## src/rtl/ext_pkg.sv

```systemverilog
// ext_pkg: shared types and helpers for the extension stage.
// Mode encodings, width legality check and offset width helper.
package ext_pkg;

  typedef enum logic [2:0] {
    EXT_SIGN_IMM = 3'd0,
    EXT_ZERO_IMM = 3'd1,
    EXT_LUI      = 3'd2,
    EXT_LB       = 3'd3,
    EXT_LBU      = 3'd4,
    EXT_LH       = 3'd5,
    EXT_LHU      = 3'd6,
    EXT_WORD     = 3'd7
  } ext_mode_e;

  localparam int EXT_DATA_W_DEF = 32;
  localparam int EXT_LUI_SHIFT  = 16;

  // Only 32- and 64-bit datapaths are supported.
  function automatic bit data_w_ok(input int w);
    return (w == 32) || (w == 64);
  endfunction

  // Byte-offset width for a datapath of w bits.
  function automatic int off_w(input int w);
    return $clog2(w / 8);
  endfunction

endpackage

```

## src/rtl/ext_core.sv

```systemverilog
// ext_core: combinational immediate / load-data extender.
// Produces the extended result and the misalign flag.
module ext_core
  import ext_pkg::*;
#(
  parameter  int DATA_W = 32,
  parameter  int IMM_W  = 16,
  localparam int OFF_W  = off_w(DATA_W)
) (
  input  ext_mode_e         i_mode,
  input  logic [DATA_W-1:0] i_data,
  input  logic [OFF_W-1:0]  i_off,
  output logic [DATA_W-1:0] o_res,
  output logic              o_mis
);

  logic [IMM_W-1:0]  w_imm;
  logic [7:0]        w_byte;
  logic [15:0]       w_half;
  logic [31:0]       w_lui32;
  logic [DATA_W-1:0] w_lui;
  logic [OFF_W+2:0]  w_bidx;
  logic [OFF_W+2:0]  w_hidx;

  assign w_imm   = i_data[IMM_W-1:0];
  assign w_bidx  = {i_off, 3'b000};
  assign w_hidx  = {i_off[OFF_W-1:1], 4'b0000};
  assign w_byte  = i_data[w_bidx +: 8];
  assign w_half  = i_data[w_hidx +: 16];
  assign w_lui32 = 32'({w_imm, 16'h0000});
  // 64-bit lui sign-extends from bit 31
  assign w_lui   = DATA_W'($signed(w_lui32));

  // Mode decode: every encoding is defined
  always_comb begin
    o_res = '0;
    o_mis = 1'b0;
    case (i_mode)
      EXT_SIGN_IMM: o_res = {{(DATA_W-IMM_W){w_imm[IMM_W-1]}}, w_imm};
      EXT_ZERO_IMM: o_res = DATA_W'(w_imm);
      EXT_LUI:      o_res = w_lui;
      EXT_LB:       o_res = {{(DATA_W-8){w_byte[7]}}, w_byte};
      EXT_LBU:      o_res = DATA_W'(w_byte);
      EXT_LH: begin
        o_res = {{(DATA_W-16){w_half[15]}}, w_half};
        o_mis = i_off[0];
      end
      EXT_LHU: begin
        o_res = DATA_W'(w_half);
        o_mis = i_off[0];
      end
      EXT_WORD: begin
        o_res = i_data;
        o_mis = (i_off != '0);
      end
    endcase
  end

endmodule

```

## src/rtl/ext_pipe.sv

```systemverilog
// ext_pipe: registered extension stage with a 2-entry skid buffer.
// O is the output register, S absorbs one cycle of downstream stall.
module ext_pipe
  import ext_pkg::*;
#(
  parameter  int DATA_W = EXT_DATA_W_DEF,
  parameter  int IMM_W  = 16,
  parameter  int TAG_W  = 5,
  localparam int OFF_W  = off_w(DATA_W)
) (
  input  logic              clk,
  input  logic              reset,
  input  logic              flush,
  input  logic              in_valid,
  output logic              in_ready,
  input  logic [2:0]        in_mode,
  input  logic [DATA_W-1:0] in_data,
  input  logic [OFF_W-1:0]  in_offset,
  input  logic [TAG_W-1:0]  in_tag,
  output logic              out_valid,
  input  logic              out_ready,
  output logic [DATA_W-1:0] out_data,
  output logic [TAG_W-1:0]  out_tag,
  output logic              out_misalign
);

  if (!data_w_ok(DATA_W)) begin : g_bad_w
    $error("ext_pipe: DATA_W must be 32 or 64");
  end

  logic              r_o_valid;
  logic [DATA_W-1:0] r_o_data;
  logic [TAG_W-1:0]  r_o_tag;
  logic              r_o_mis;

  logic              r_s_valid;
  logic [DATA_W-1:0] r_s_data;
  logic [TAG_W-1:0]  r_s_tag;
  logic              r_s_mis;

  logic [DATA_W-1:0] w_res;
  logic              w_mis;
  logic              w_in_xfer;
  logic              w_o_load;
  logic              w_s_load;
  logic              w_s_drain;

  ext_core #(
    .DATA_W (DATA_W),
    .IMM_W  (IMM_W)
  ) u_core (
    .i_mode (ext_mode_e'(in_mode)),
    .i_data (in_data),
    .i_off  (in_offset),
    .o_res  (w_res),
    .o_mis  (w_mis)
  );

  assign in_ready  = !r_s_valid;
  assign w_in_xfer = in_valid && in_ready;
  assign w_o_load  = !r_o_valid || out_ready;
  assign w_s_drain = w_o_load && r_s_valid;
  assign w_s_load  = w_in_xfer && r_o_valid
                  && (!out_ready || r_s_valid);

  // Output register: takes S first, else the new input
  always_ff @(posedge clk or negedge reset) begin
    if (!reset) begin
      r_o_valid <= 1'b0;
      r_o_data  <= '0;
      r_o_tag   <= '0;
      r_o_mis   <= 1'b0;
    end else if (flush) begin
      r_o_valid <= 1'b0;
    end else if (w_o_load) begin
      if (r_s_valid) begin
        r_o_valid <= 1'b1;
        r_o_data  <= r_s_data;
        r_o_tag   <= r_s_tag;
        r_o_mis   <= r_s_mis;
      end else begin
        r_o_valid <= w_in_xfer;
        if (w_in_xfer) begin
          r_o_data <= w_res;
          r_o_tag  <= in_tag;
          r_o_mis  <= w_mis;
        end
      end
    end
  end

  // Skid register: catches an input when O cannot take it
  always_ff @(posedge clk or negedge reset) begin
    if (!reset) begin
      r_s_valid <= 1'b0;
      r_s_data  <= '0;
      r_s_tag   <= '0;
      r_s_mis   <= 1'b0;
    end else if (flush) begin
      r_s_valid <= 1'b0;
    end else begin
      r_s_valid <= w_s_load || (r_s_valid && !w_s_drain);
      if (w_s_load) begin
        r_s_data <= w_res;
        r_s_tag  <= in_tag;
        r_s_mis  <= w_mis;
      end
    end
  end

  assign out_valid    = r_o_valid;
  assign out_data     = r_o_data;
  assign out_tag      = r_o_tag;
  assign out_misalign = r_o_mis;

endmodule

```

## config.mk

```make
export PLATFORM = ihp-sg13g2
export DESIGN_NAME = ext_pipe
export DESIGN_NICKNAME = d
export VERILOG_FILES = /design/src/rtl/ext_pkg.sv /design/src/rtl/ext_core.sv /design/src/rtl/ext_pipe.sv
export SDC_FILE = /design/constraint.sdc
export NUM_CORES = 1
export LEC_CHECK = 0
export BUFFER_PORTS_ARGS = -buffer_cell sg13g2_buf_2
export CORE_ASPECT_RATIO = 0.5
export CORE_MARGIN = 25
export CORE_UTILIZATION = 40
export DETAILED_ROUTE_END_ITERATION = 10
export SYNTH_ARGS = -nofsm -noshare
export SYNTH_HDL_FRONTEND = slang
export SYNTH_HIERARCHICAL = 1
export SYNTH_SLANG_ARGS = --single-unit
```

## constraint.sdc

```tcl
create_clock -name clk -period 1.4 [get_ports clk]
set_clock_uncertainty 0.1 [all_clocks]
set_input_delay 0.07 -clock clk [delete_from_list [all_inputs] [get_ports clk]]
set_output_delay 0.07 -clock clk [all_outputs]
set_load 0.05 [all_outputs]
```

==> results by group, run 1 <==
Run status
  – Status: finished with violations
  – Failing checks: max-fanout violations

Logic synthesis
  – Synth Instances: roughly 360
  – Yosys warns: 4
  – Mapped Avg Cell Area: approximately 22 um2
  – Cell variety after synth: 30
  – Synthesized Nets: approximately 400
  – Syn Std Cell Area: 0.00784 mm2
  – Register area share after synthesis: between 40% and 50%
  – Number of synthesized register bits: 78

CTS
  – Max Root-Sink Buffers: 2
  – Clock Latency Late Sink: about 300 ps
  – TritonCTS Buffers: 17
  – CTS tree: done
  – Post-CTS Resized: 0
  – Root Buffer: buf_8
  – Clk pin slew, worst setup/hold paths: 30 ps
  – CTS Sinks: 78
  – H-tree levels: 4
  – Postcts setup bufs: 0

Final layout
  – Commonest cells after routing, fill and taps aside: mux2_1, buf_2, dfrbpq_1, buf_1, a22oi_1
  – Commonest non-fill, non-tap cell in the layout: mux2_1
  – Area grow syn2layout: 23.3%
  – Ratio of cells with drive above 1 in the final layout: between 20% and 30%
  – Nets: roughly 560
  – Final Util: between 50% and 60%
  – Final Cell Area: 0.00967 mm2
  – Fillers: roughly 1000
  – Register area: 0.00382 mm2
  – Non-Filler Instances: between 500 and 600
  – Area of the multi-input gates: 0.00355 mm2
  – N_diodes: 0

Worst setup path
  – Reg2reg setup slack: approximately 110 ps
  – CP top delay family: buffers and inverters
  – R2R cell count: 5
  – Worst-path cell chain: nor2_1 > nor3_2 > buf_2 > buf_2 > mux2_1
  – Critical R2R Launch: r_s_valid$_DFF_PN0_
  – Critical Path Slowest Stage Cell: dfrbpq_1
  – Crit path largest cell delay: approximately 290 ps
  – CP arrival: roughly 1400 ps
  – Startpoint types: flip-flop
  – Worst Path Buf+Inv: 2
  – Most used cell, CP: buf_2
  – Crit path kind: flip-flop to flip-flop
  – Crit path capture type: flip-flop
  – FF-to-FF End: out_data[29]$_DFFE_PN0P_
  – Crit-path max FO: 8
  – CP required: ~1500 ps

Timing
  – Final Cycle Share: between 90 and 100%
  – FMAX: between 700 and 800 MHz
  – Worst slew pin tran: approximately 240 ps
  – TNS Setup: 0 ps
  – Slew headroom: 90.6%
  – Slew Limit Fails: 0
  – RSZ-0062 raised after global routing: false
  – Setup violators final: 0
  – Max-fanout violation count: 1
  – Crit path time final: approximately 1300 ps
  – Final hold viol count: 0

Detailed routing
  – DR vias/cell: around 6.6
  – DRC errors left: 0
  – DR WL/cell: around 34 um
  – Initial DRC count: 225
  – Routed via count: 3356
  – Drt total wl: around 17 mm
  – Post-route ant nets: 0
  – Drt pass-1 iters: 4

Power and ir drop
  – Overall Power: slightly below 8000 uW
  – Leak: around 0.64 uW
  – Peak VDD IR: 0.0138 V
  – Pwr/cell area: 803 mW/mm2

Placed design
  – GPL Wtd Cong: 0.539
  – Placed cell area: ~0.0087 mm2
  – IO Port Bufs: 86
  – Detail Placement HPWL: 13.6 mm
  – Placed cell count: ~480

Hold path
  – Hold EP: r_s_data[0]$_DFFE_PN0P_
  – HP Start: in_data[16]
  – Hold crit path type: primary input to flip-flop
  – Hold depth: 4

Die
  – I/O Pins: 87
  – Die height: 149 um
  – Width of the die: ~250 um
  – Core footprint: between 0.015 and 0.02 mm2
  – Initial Util: ~42%
  – Tapcell count: 0
  – Die area: 0.0370 mm2
  – Floorplan row count: 25

Global route
  – Antenna violations before repair: 0
  – Vias in the first global route: around 3700
  – First-pass GRT wire length: roughly 26 mm
  – Largest net degree at the start of global routing: 17
  – GRT Residual Overflow: 0
  – Total GRT Usage: 6.33%

Run
  – Max_cap viols: 0
[area by class of cell]
| class | instances | area share (%) |
|---|---|---|
| multi-input combinational | 249 | 36.7 |
| clock buffer | 17 | 7.75 |
| clock inverter | 2 | 0.113 |
| timing repair buffer | 161 | 15.5 |
| sequential | 78 | 39.5 |
| inverter | 5 | 0.338 |
[how the worst max path moves through the flow]
stage	from	to	slack, ps	cells after the start
after global placement	in_offset[0]	out_data[20]$_DFFE_PN0P_	50	9
after global routing	r_s_valid$_DFF_PN0_	out_data[29]$_DFFE_PN0P_	30	5
after detailed placement	in_offset[0]	out_data[13]$_DFFE_PN0P_	40	8
after floorplan	in_offset[0]	out_data[16]$_DFFE_PN0P_	160	9
after CTS	r_s_valid$_DFF_PN0_	out_data[29]$_DFFE_PN0P_	130	5
final	r_s_valid$_DFF_PN0_	out_data[29]$_DFFE_PN0P_	110	5
[layer usage]
metal | vias up | track usage [%] | wire length, um
Metal1 | 1691 | - | -
Metal2 | 1564 | 15.6 | 8870
Metal3 | 101 | 10.0 | 7640
Metal4 | 0 | 0.408 | 716
Metal5 | - | 0 | 0
[registers in the layout, indices dropped and copies added, names as in the netlist]
signal	cells
out_data	32
out_misalign	1
out_tag	5
out_valid	1
r_s_data	32
r_s_mis	1
r_s_tag	5
r_s_valid	1
[kinds of logic (layout without fill, tap and decap cells)]
family | count (synthesis) | count (layout) | share of synthesized area [%]
AOI/OAI and AO/OA | 67 | 67 | 8.98
buffers and inverters | 34 | 185 | 5.99
muxes | 132 | 132 | 30.8
and+or+nand+nor | 50 | 50 | 5.46
DFF | 78 | 78 | 48.7
[tightest hold or removal path, stage by stage]
cell and delay, ps:
buf_2 60, nand2_1 40, nand2_1 60, mux2_1 100
[report_power, final]
| part | switching [uW] | internal, uW | total, uW |
|---|---|---|---|
| combinational | 800 | 616 | 1420 |
| sequential | 176 | 3730 | 3900 |
| clock | 734 | 1710 | 2450 |
| total | 1710 | 6050 | 7760 |
[repair_timing]
action / in CTS / in global routing
setup endpoints to repair: 0 / 0
hold endpoints to repair: 16 / 0
hold buffers: 11 / 0
[through the flow]
stage / setup slack, ps / hold slack [ps]
2_1_floorplan: 160 / 22.7
3_3_place_gp: 45.5 / 125
3_5_place_dp: 36.3 / 128
4_1_cts: 132 / 2.61
5_1_grt: 34.6 / 11.7
6_report: 110 / 3.23
[Yosys cell counts]
master	n	area share, %
a21o_1	2	0.32
a21oi_1	3	0.35
a221oi_1	3	0.56
a22oi_1	41	5.7
and2_1	3	0.35
and2_2	1	0.14
buf_1	7	0.65
buf_16	1	0.58
buf_2	5	0.58
buf_4	6	1.1
buf_8	7	2.1
dfrbpq_1	78	49
dlygate4sd1_1	1	0.19
dlygate4sd2_1	2	0.37
inv_1	4	0.28
inv_4	1	0.14
mux2_1	130	30
mux2_2	1	0.25
mux4_1	1	0.49
nand2_1	25	2.3
nand2b_1	5	0.58
nor2_1	5	0.46
nor2_2	2	0.28
nor2b_1	3	0.35
nor2b_2	1	0.16
nor3_1	2	0.23
nor3_2	1	0.21
nor4_2	1	0.28
o21ai_1	18	2.1
or2_1	1	0.12
Note: power is estimated with default switching activity, not from simulation.
==> run 2, diff against run 1 <==
Settings changed: CORE_UTILIZATION 40 to 47, PLACE_DENSITY set to 0.7.
==> results by group, run 2 (synthesis results as in run 1) <==
Placed design
  – Detail Placement HPWL: 12.7 mm (-6.1%)
  – Placed cell area: 0.00868 mm2 (-0.54%)
  – IO Port Bufs: 86 (unchanged)
  – Placed cell count: 479 (-0.62%)
  – GPL Wtd Cong: 0.521 (-3.2%)
  – Place WS: 22.5 ps (-13.8 ps)

Detailed routing
  – Routed via count: 3302 (-1.6%)
  – WL Metal4: 700 um (-2.2%)
  – DR vias/cell: 6.44 (-1.8%)
  – DR WL/cell: 31.2 um (-7.2%)
  – Metal2 WL: 8.28 mm (-6.7%)
  – DRC errors left: 0 (unchanged)
  – Initial DRC count: 318 (+41%)
  – Routed length on Metal3: 6.99 mm (-8.5%)
  – Drt total wl: 16.0 mm (-7.0%)
  – Post-route ant nets: 0 (unchanged)
  – Drt pass-1 iters: 4 (unchanged)

Final layout
  – Fillers: 761 (-25%)
  – Non-Filler Instances: 513 (+0.20%)
  – Nets: 560 (+0.18%)
  – N_diodes: 0 (unchanged)
  – Commonest cells after routing, fill and taps aside: mux2_1, buf_2, dfrbpq_1, a22oi_1, buf_1
  – Commonest non-fill, non-tap cell in the layout: mux2_1
  – Final Cell Area: 0.00969 mm2 (+0.21%)
  – Ratio of cells with drive above 1 in the final layout: 25.7% (+0.15 points)
  – Area grow syn2layout: 23.5%

CTS
  – TritonCTS Buffers: 17 (unchanged)
  – Postcts setup bufs: 0 (unchanged)
  – H-tree levels: 4 (unchanged)
  – Root Buffer: buf_8
  – Clock Latency Late Sink: 290 ps (about the same)
  – CTS Sinks: 78 (unchanged)
  – CTS tree: done
  – Max Root-Sink Buffers: 2 (unchanged)
  – Clk pin slew, worst setup/hold paths: 30 ps (about the same)

Timing
  – Setup violators final: 0 (unchanged)
  – FMAX: 778 MHz (+0.28%)
  – Crit path time final: 1290 ps (-3.63 ps)
  – Slew headroom: 87.0% (-3.6 points)
  – Final Cycle Share: 91.9% (-0.26 points)
  – Worst slew pin tran: 327 ps (+90.3 ps)
  – Slew Limit Fails: 0 (unchanged)
  – Final hold viol count: 0 (unchanged)
  – Worst setup slack after layout: 114 ps (+3.63 ps)
  – RSZ-0062 raised after global routing: false
  – TNS Setup: 0 ps (unchanged)
  – Max-fanout violation count: 1 (unchanged)

Hold path
  – HP Start: in_data[22]
  – Hold crit path type: primary input to flip-flop
  – Hold EP: r_s_data[6]$_DFFE_PN0P_
  – Hold depth: 4 (unchanged)

Power and ir drop
  – P_int: 6050 uW (about the same)
  – Psw: 1660 uW (-3.0%)
  – Seq pwr share: 50.5% (+0.2 points)
  – Overall Power: 7710 uW (-0.65%)
  – Peak VDD IR: 0.00795 V (-42%)
  – Clock power frac: 31.3% (-0.2 points)
  – Pwr/cell area: 796 mW/mm2 (-0.85%)
  – Comb power frac: 18.2% (about the same)
  – Switch share: 21.5% (-0.52 points)
  – Leak: 0.466 uW (-27%)

Worst setup path
  – Worst-path cell chain: nor2_1 > nor3_2 > buf_2 > buf_2 > mux2_1
  – Crit path kind: flip-flop to flip-flop
  – Critical Path Slowest Stage Cell: dfrbpq_1
  – CP required: 1470 ps (about the same)
  – Reg2reg setup slack: 110 ps (about the same)
  – Crit path largest cell delay: 300 ps (about the same)
  – R2R cell count: 5 (unchanged)
  – Crit path capture type: flip-flop
  – Critical R2R Launch: r_s_valid$_DFF_PN0_
  – Most used cell, CP: buf_2
  – Startpoint types: flip-flop
  – CP top delay family: buffers and inverters
  – CP arrival: 1360 ps (about the same)
  – Crit-path max FO: 8 (unchanged)
  – Worst Path Buf+Inv: 2 (unchanged)
  – FF-to-FF End: out_data[12]$_DFFE_PN0P_

Die
  – Die area: 0.0329 mm2 (-11%)
  – Core footprint: 0.0158 mm2 (-15%)
  – Tapcell count: 0 (unchanged)
  – Die height: 141 um (-5.1%)
  – Initial Util: 49.6% (+7.5 points)
  – I/O Pins: 87 (unchanged)
  – Width of the die: 233 um (-6.2%)
  – Floorplan row count: 23 (-8.0%)

Global route
  – Total GRT Usage: 6.55% (+0.22 points)
  – First-pass GRT wire length: 24.3 mm (-7.3%)
  – GRT Residual Overflow: 0 (unchanged)
  – Largest net degree at the start of global routing: 17 (unchanged)
  – Vias in the first global route: 3500 (-4.5%)
  – Antenna violations before repair: 0 (unchanged)

Run
  – Max_cap viols: 0 (unchanged)

Run status
  – Status: finished with violations
  – Failing checks: max-fanout violations
==> run 2: changes by cell type in the layout (fill, tap and decap cells not counted) <==
cell and delta:
buf_1 -4, buf_2 +4, buf_4 -2, dlygate4sd3_1 +4, buf_8 -1
==> run 2: metrics by stage <==
stage | util (%) | hold WS (ps)
6_report | 61.2 | 10.9
5_1_grt | 61.2 | 3.78
4_1_cts | 61.2 | 1.45
3_5_place_dp | 54.9 | 121
3_3_place_gp | 54.9 | 120
2_1_floorplan | - | 22.7
==> run 2: what timing repair did <==
action / CTS / global route
setup endpoints to repair: 0 / 7
endpoints found under the hold margin: 20 / 0
hold buffers: 15 / 0
resized for setup: 0 / 1
==> run 2: final cells by class <==
type	instances	area (um2)	share of cell area (%)
clock buffer	17	749	7.74
clock inverter	2	10.9	0.112
sequential	78	3820	39.5
multi-input combinational	249	3550	36.7
inverter	5	32.7	0.337
timing repair buffer	162	1520	15.7
==> run 2: worst max path at each step <==
stage / from / to / slack (ps) / depth (start not counted)
5_1_grt: r_s_valid$_DFF_PN0_ / out_data[10]$_DFFE_PN0P_ / 20 / 5
2_1_floorplan: in_offset[0] / out_data[16]$_DFFE_PN0P_ / 160 / 9
6_report: r_s_valid$_DFF_PN0_ / out_data[12]$_DFFE_PN0P_ / 110 / 5
3_5_place_dp: in_offset[0] / out_data[28]$_DFFE_PN0P_ / 20 / 9
3_3_place_gp: in_mode[0] / out_data[1]$_DFFE_PN0P_ / 30 / 9
4_1_cts: r_s_valid$_DFF_PN0_ / out_tag[0]$_DFFE_PN0P_ / 80 / 5
==> run 2: power groups by stage <==
stage	clock (uW)	combinational [uW]	sequential, uW
3_5_place_dp	0	1390	3930
2_1_floorplan	0	593	4280
3_3_place_gp	0	1380	3920
5_1_grt	2540	1510	3950
6_report	2420	1400	3900
4_1_cts	2450	1420	3910
==> run 2: routing by layer <==
layer	global-route usage, %	share of wire, %	up-vias
Metal2	16.6	52	1504
Metal3	10.3	44	95
Metal4	0.0542	4.4	2
Metal1	-	-	1701
Metal5	0.0627	0.27	-
==> run 2: tightest hold or removal path, cell delays in order <==
cell and delay (ps):
buf_2 60, nand2_1 50, nand2_1 60, mux2_1 100
==> run 3, diff against run 2 <==
Settings changed: HOLD_SLACK_MARGIN set to 0.12, PLACE_DENSITY 0.7 to not set, PLACE_DENSITY_LB_ADDON set to 0.12.
==> results by group, run 3 (synthesis results as in run 1) <==
Placed design
  – Detail Placement HPWL: 14.1 mm (+10%)
  – IO Port Bufs: 86 (unchanged)
  – GPL Wtd Cong: 0.533 (+2.3%)
  – Placed cell count: 483 (+0.84%)
  – Place WS: 23.3 ps (+0.809 ps)

Timing
  – Final Cycle Share: 96.2% (+4.4 points)
  – Crit path time final: 1350 ps (+61.4 ps)
  – Worst setup slack after layout: 52.6 ps (-61.4 ps)
  – Setup violators final: 0 (unchanged)
  – Slew headroom: 89.4% (+2.4 points)
  – Slew Limit Fails: 0 (unchanged)
  – Max-fanout violation count: 1 (unchanged)
  – TNS Setup: 0 ps (unchanged)
  – FMAX: 742 MHz (-4.6%)
  – Worst slew pin tran: 266 ps (-60.3 ps)
  – Final hold viol count: 0 (unchanged)

Worst setup path
  – R2R cell count: 5 (unchanged)
  – Crit-path max FO: 7 (-1)
  – CP required: 1470 ps (about the same)
  – Crit path kind: primary input to flip-flop
  – Crit path capture type: flip-flop
  – CP arrival: 1420 ps (+60 ps)
  – Startpoint types: primary input

Detailed routing
  – Routed via count: 3616 (+9.5%)
  – Post-route ant nets: 0 (unchanged)
  – DR WL/cell: 32.8 um (+5.2%)
  – Initial DRC count: 292 (-8.2%)
  – Drt pass-1 iters: 5 (+1)
  – DR vias/cell: 6.55 (+1.8%)
  – DRC errors left: 0 (unchanged)
  – Drt total wl: 18.1 mm (+13%)

Final layout
  – Nets: 599 (+7.0%)
  – Ratio of cells with drive above 1 in the final layout: 25.4% (-0.37 points)
  – Non-Filler Instances: 552 (+7.6%)
  – Final Util: 65.4% (+4.2 points)
  – Commonest cells after routing, fill and taps aside: mux2_1, buf_2, dfrbpq_1, dlygate4sd3_1, buf_1
  – N_diodes: 0 (unchanged)
  – Commonest non-fill, non-tap cell in the layout: mux2_1
  – Area of the multi-input gates: 0.00355 mm2 (+0.10%)
  – Fillers: 713 (-6.3%)
  – Area grow syn2layout: 31.9%
  – Register area: 0.00382 mm2 (about the same)

Global route
  – Grt Metal3 use: 12.7% (+2.5 points)
  – Antenna violations before repair: 0 (unchanged)
  – Grt peak-use layer: Metal2
  – Metal2 GRT Util: 17.3% (+0.70 points)
  – First-pass GRT wire length: 27.7 mm (+14%)
  – Largest net degree at the start of global routing: 17 (unchanged)
  – GRT Residual Overflow: 0 (unchanged)
  – Metal4 Track Usage GR: 0.176% (+0.12 points)
  – Vias in the first global route: 3912 (+12%)
  – Total GRT Usage: 7.42% (+0.87 points)

CTS
  – CTS Sinks: 78 (unchanged)
  – Clk pin slew, worst setup/hold paths: 30 ps (about the same)
  – Clock Latency Late Sink: 290 ps (about the same)
  – Root Buffer: buf_8
  – CTS tree: done
  – Max Root-Sink Buffers: 2 (unchanged)
  – TritonCTS Buffers: 17 (unchanged)
  – H-tree levels: 4 (unchanged)

Run status
  – Failing checks: max-fanout violations
  – Status: finished with violations

Die
  – I/O Pins: 87 (unchanged)
  – Core footprint: 0.0158 mm2 (unchanged)
  – Width of the die: 233 um (unchanged)
  – Floorplan row count: 23 (unchanged)
  – Die area: 0.0329 mm2 (unchanged)
  – Die height: 141 um (unchanged)
  – Tapcell count: 0 (unchanged)
  – Initial Util: 49.6% (unchanged)

Power and ir drop
  – Overall Power: 7870 uW (+2.0%)
  – Pwr/cell area: 761 mW/mm2 (-4.5%)
  – Leak: 0.442 uW (-5.2%)
  – Peak VDD IR: 0.00864 V (+8.6%)

Run
  – Max_cap viols: 0 (unchanged)

Hold path
  – Hold crit path type: primary input to flip-flop
  – Hold depth: 4 (unchanged)
[run 3: changes by cell type in the layout (fill, tap and decap cells not counted), moves of 3 or more]
cell	previous run	this run
buf_4	0	4
buf_8	2	6
buf_2	106	103
buf_1	40	43
dlygate4sd3_1	15	46
[run 3: worst max-delay path: stages]
cell	delay, ps
buf_2	90
buf_8	90
nand2b_1	110
a21oi_1	120
o21ai_1	100
buf_4	110
a22oi_1	100
nand2_1	100
dlygate4sd3_1	410
mux2_1	120
[run 3: path summary, 6_finish.rpt]
path                                        start                        to  slack [ps]
max                                    in_mode[0]   r_s_data[2]$_DFFE_PN0P_          50
min                                   in_data[30]  r_s_data[30]$_DFFE_PN0P_         120
max reg2reg                   r_s_valid$_DFF_PN0_  out_data[31]$_DFFE_PN0P_         170
min reg2reg                out_tag[1]$_DFFE_PN0P_    out_tag[1]$_DFFE_PN0P_         210
max in group asynchronous                   reset   out_data[8]$_DFFE_PN0P_         360
min in group asynchronous                   reset  out_data[15]$_DFFE_PN0P_         290
[run 3: area by class of cell]
cell class | count | share of cell area [%]
sequential | 78 | 37.0
multi-input combinational | 249 | 34.4
clock inverter | 2 | 0.105
timing repair buffer | 201 | 21.0
clock buffer | 17 | 7.24
inverter | 5 | 0.316
[run 3: metrics by stage]
step	hold slack, ps	cell area [um2]
after global routing	123	10300
final	121	10300
after floorplan	22.7	7840
after detailed placement	126	8790
after CTS	124	10300
after global placement	118	8790
[run 3: repair_timing]
action                                  CTS  global route
pin swaps                                 0             4
hold buffers                             48             0
endpoints found under the hold margin    57             0
resized for setup                         1             5
setup buffers                             0             4
endpoints found under the setup margin    1             9
[run 3: per-layer routing]
layer / part of all wire (%) / wire [um]
Metal2: 49 / 8900
Metal3: 47 / 8470
Metal4: 4.1 / 736
Metal5: 0.072 / 13
[run 3: power breakdown]
part	internal, uW	total [uW]	switching [uW]
Clock	1710	2430	717
Sequential	3730	3920	192
Combinational	694	1520	828
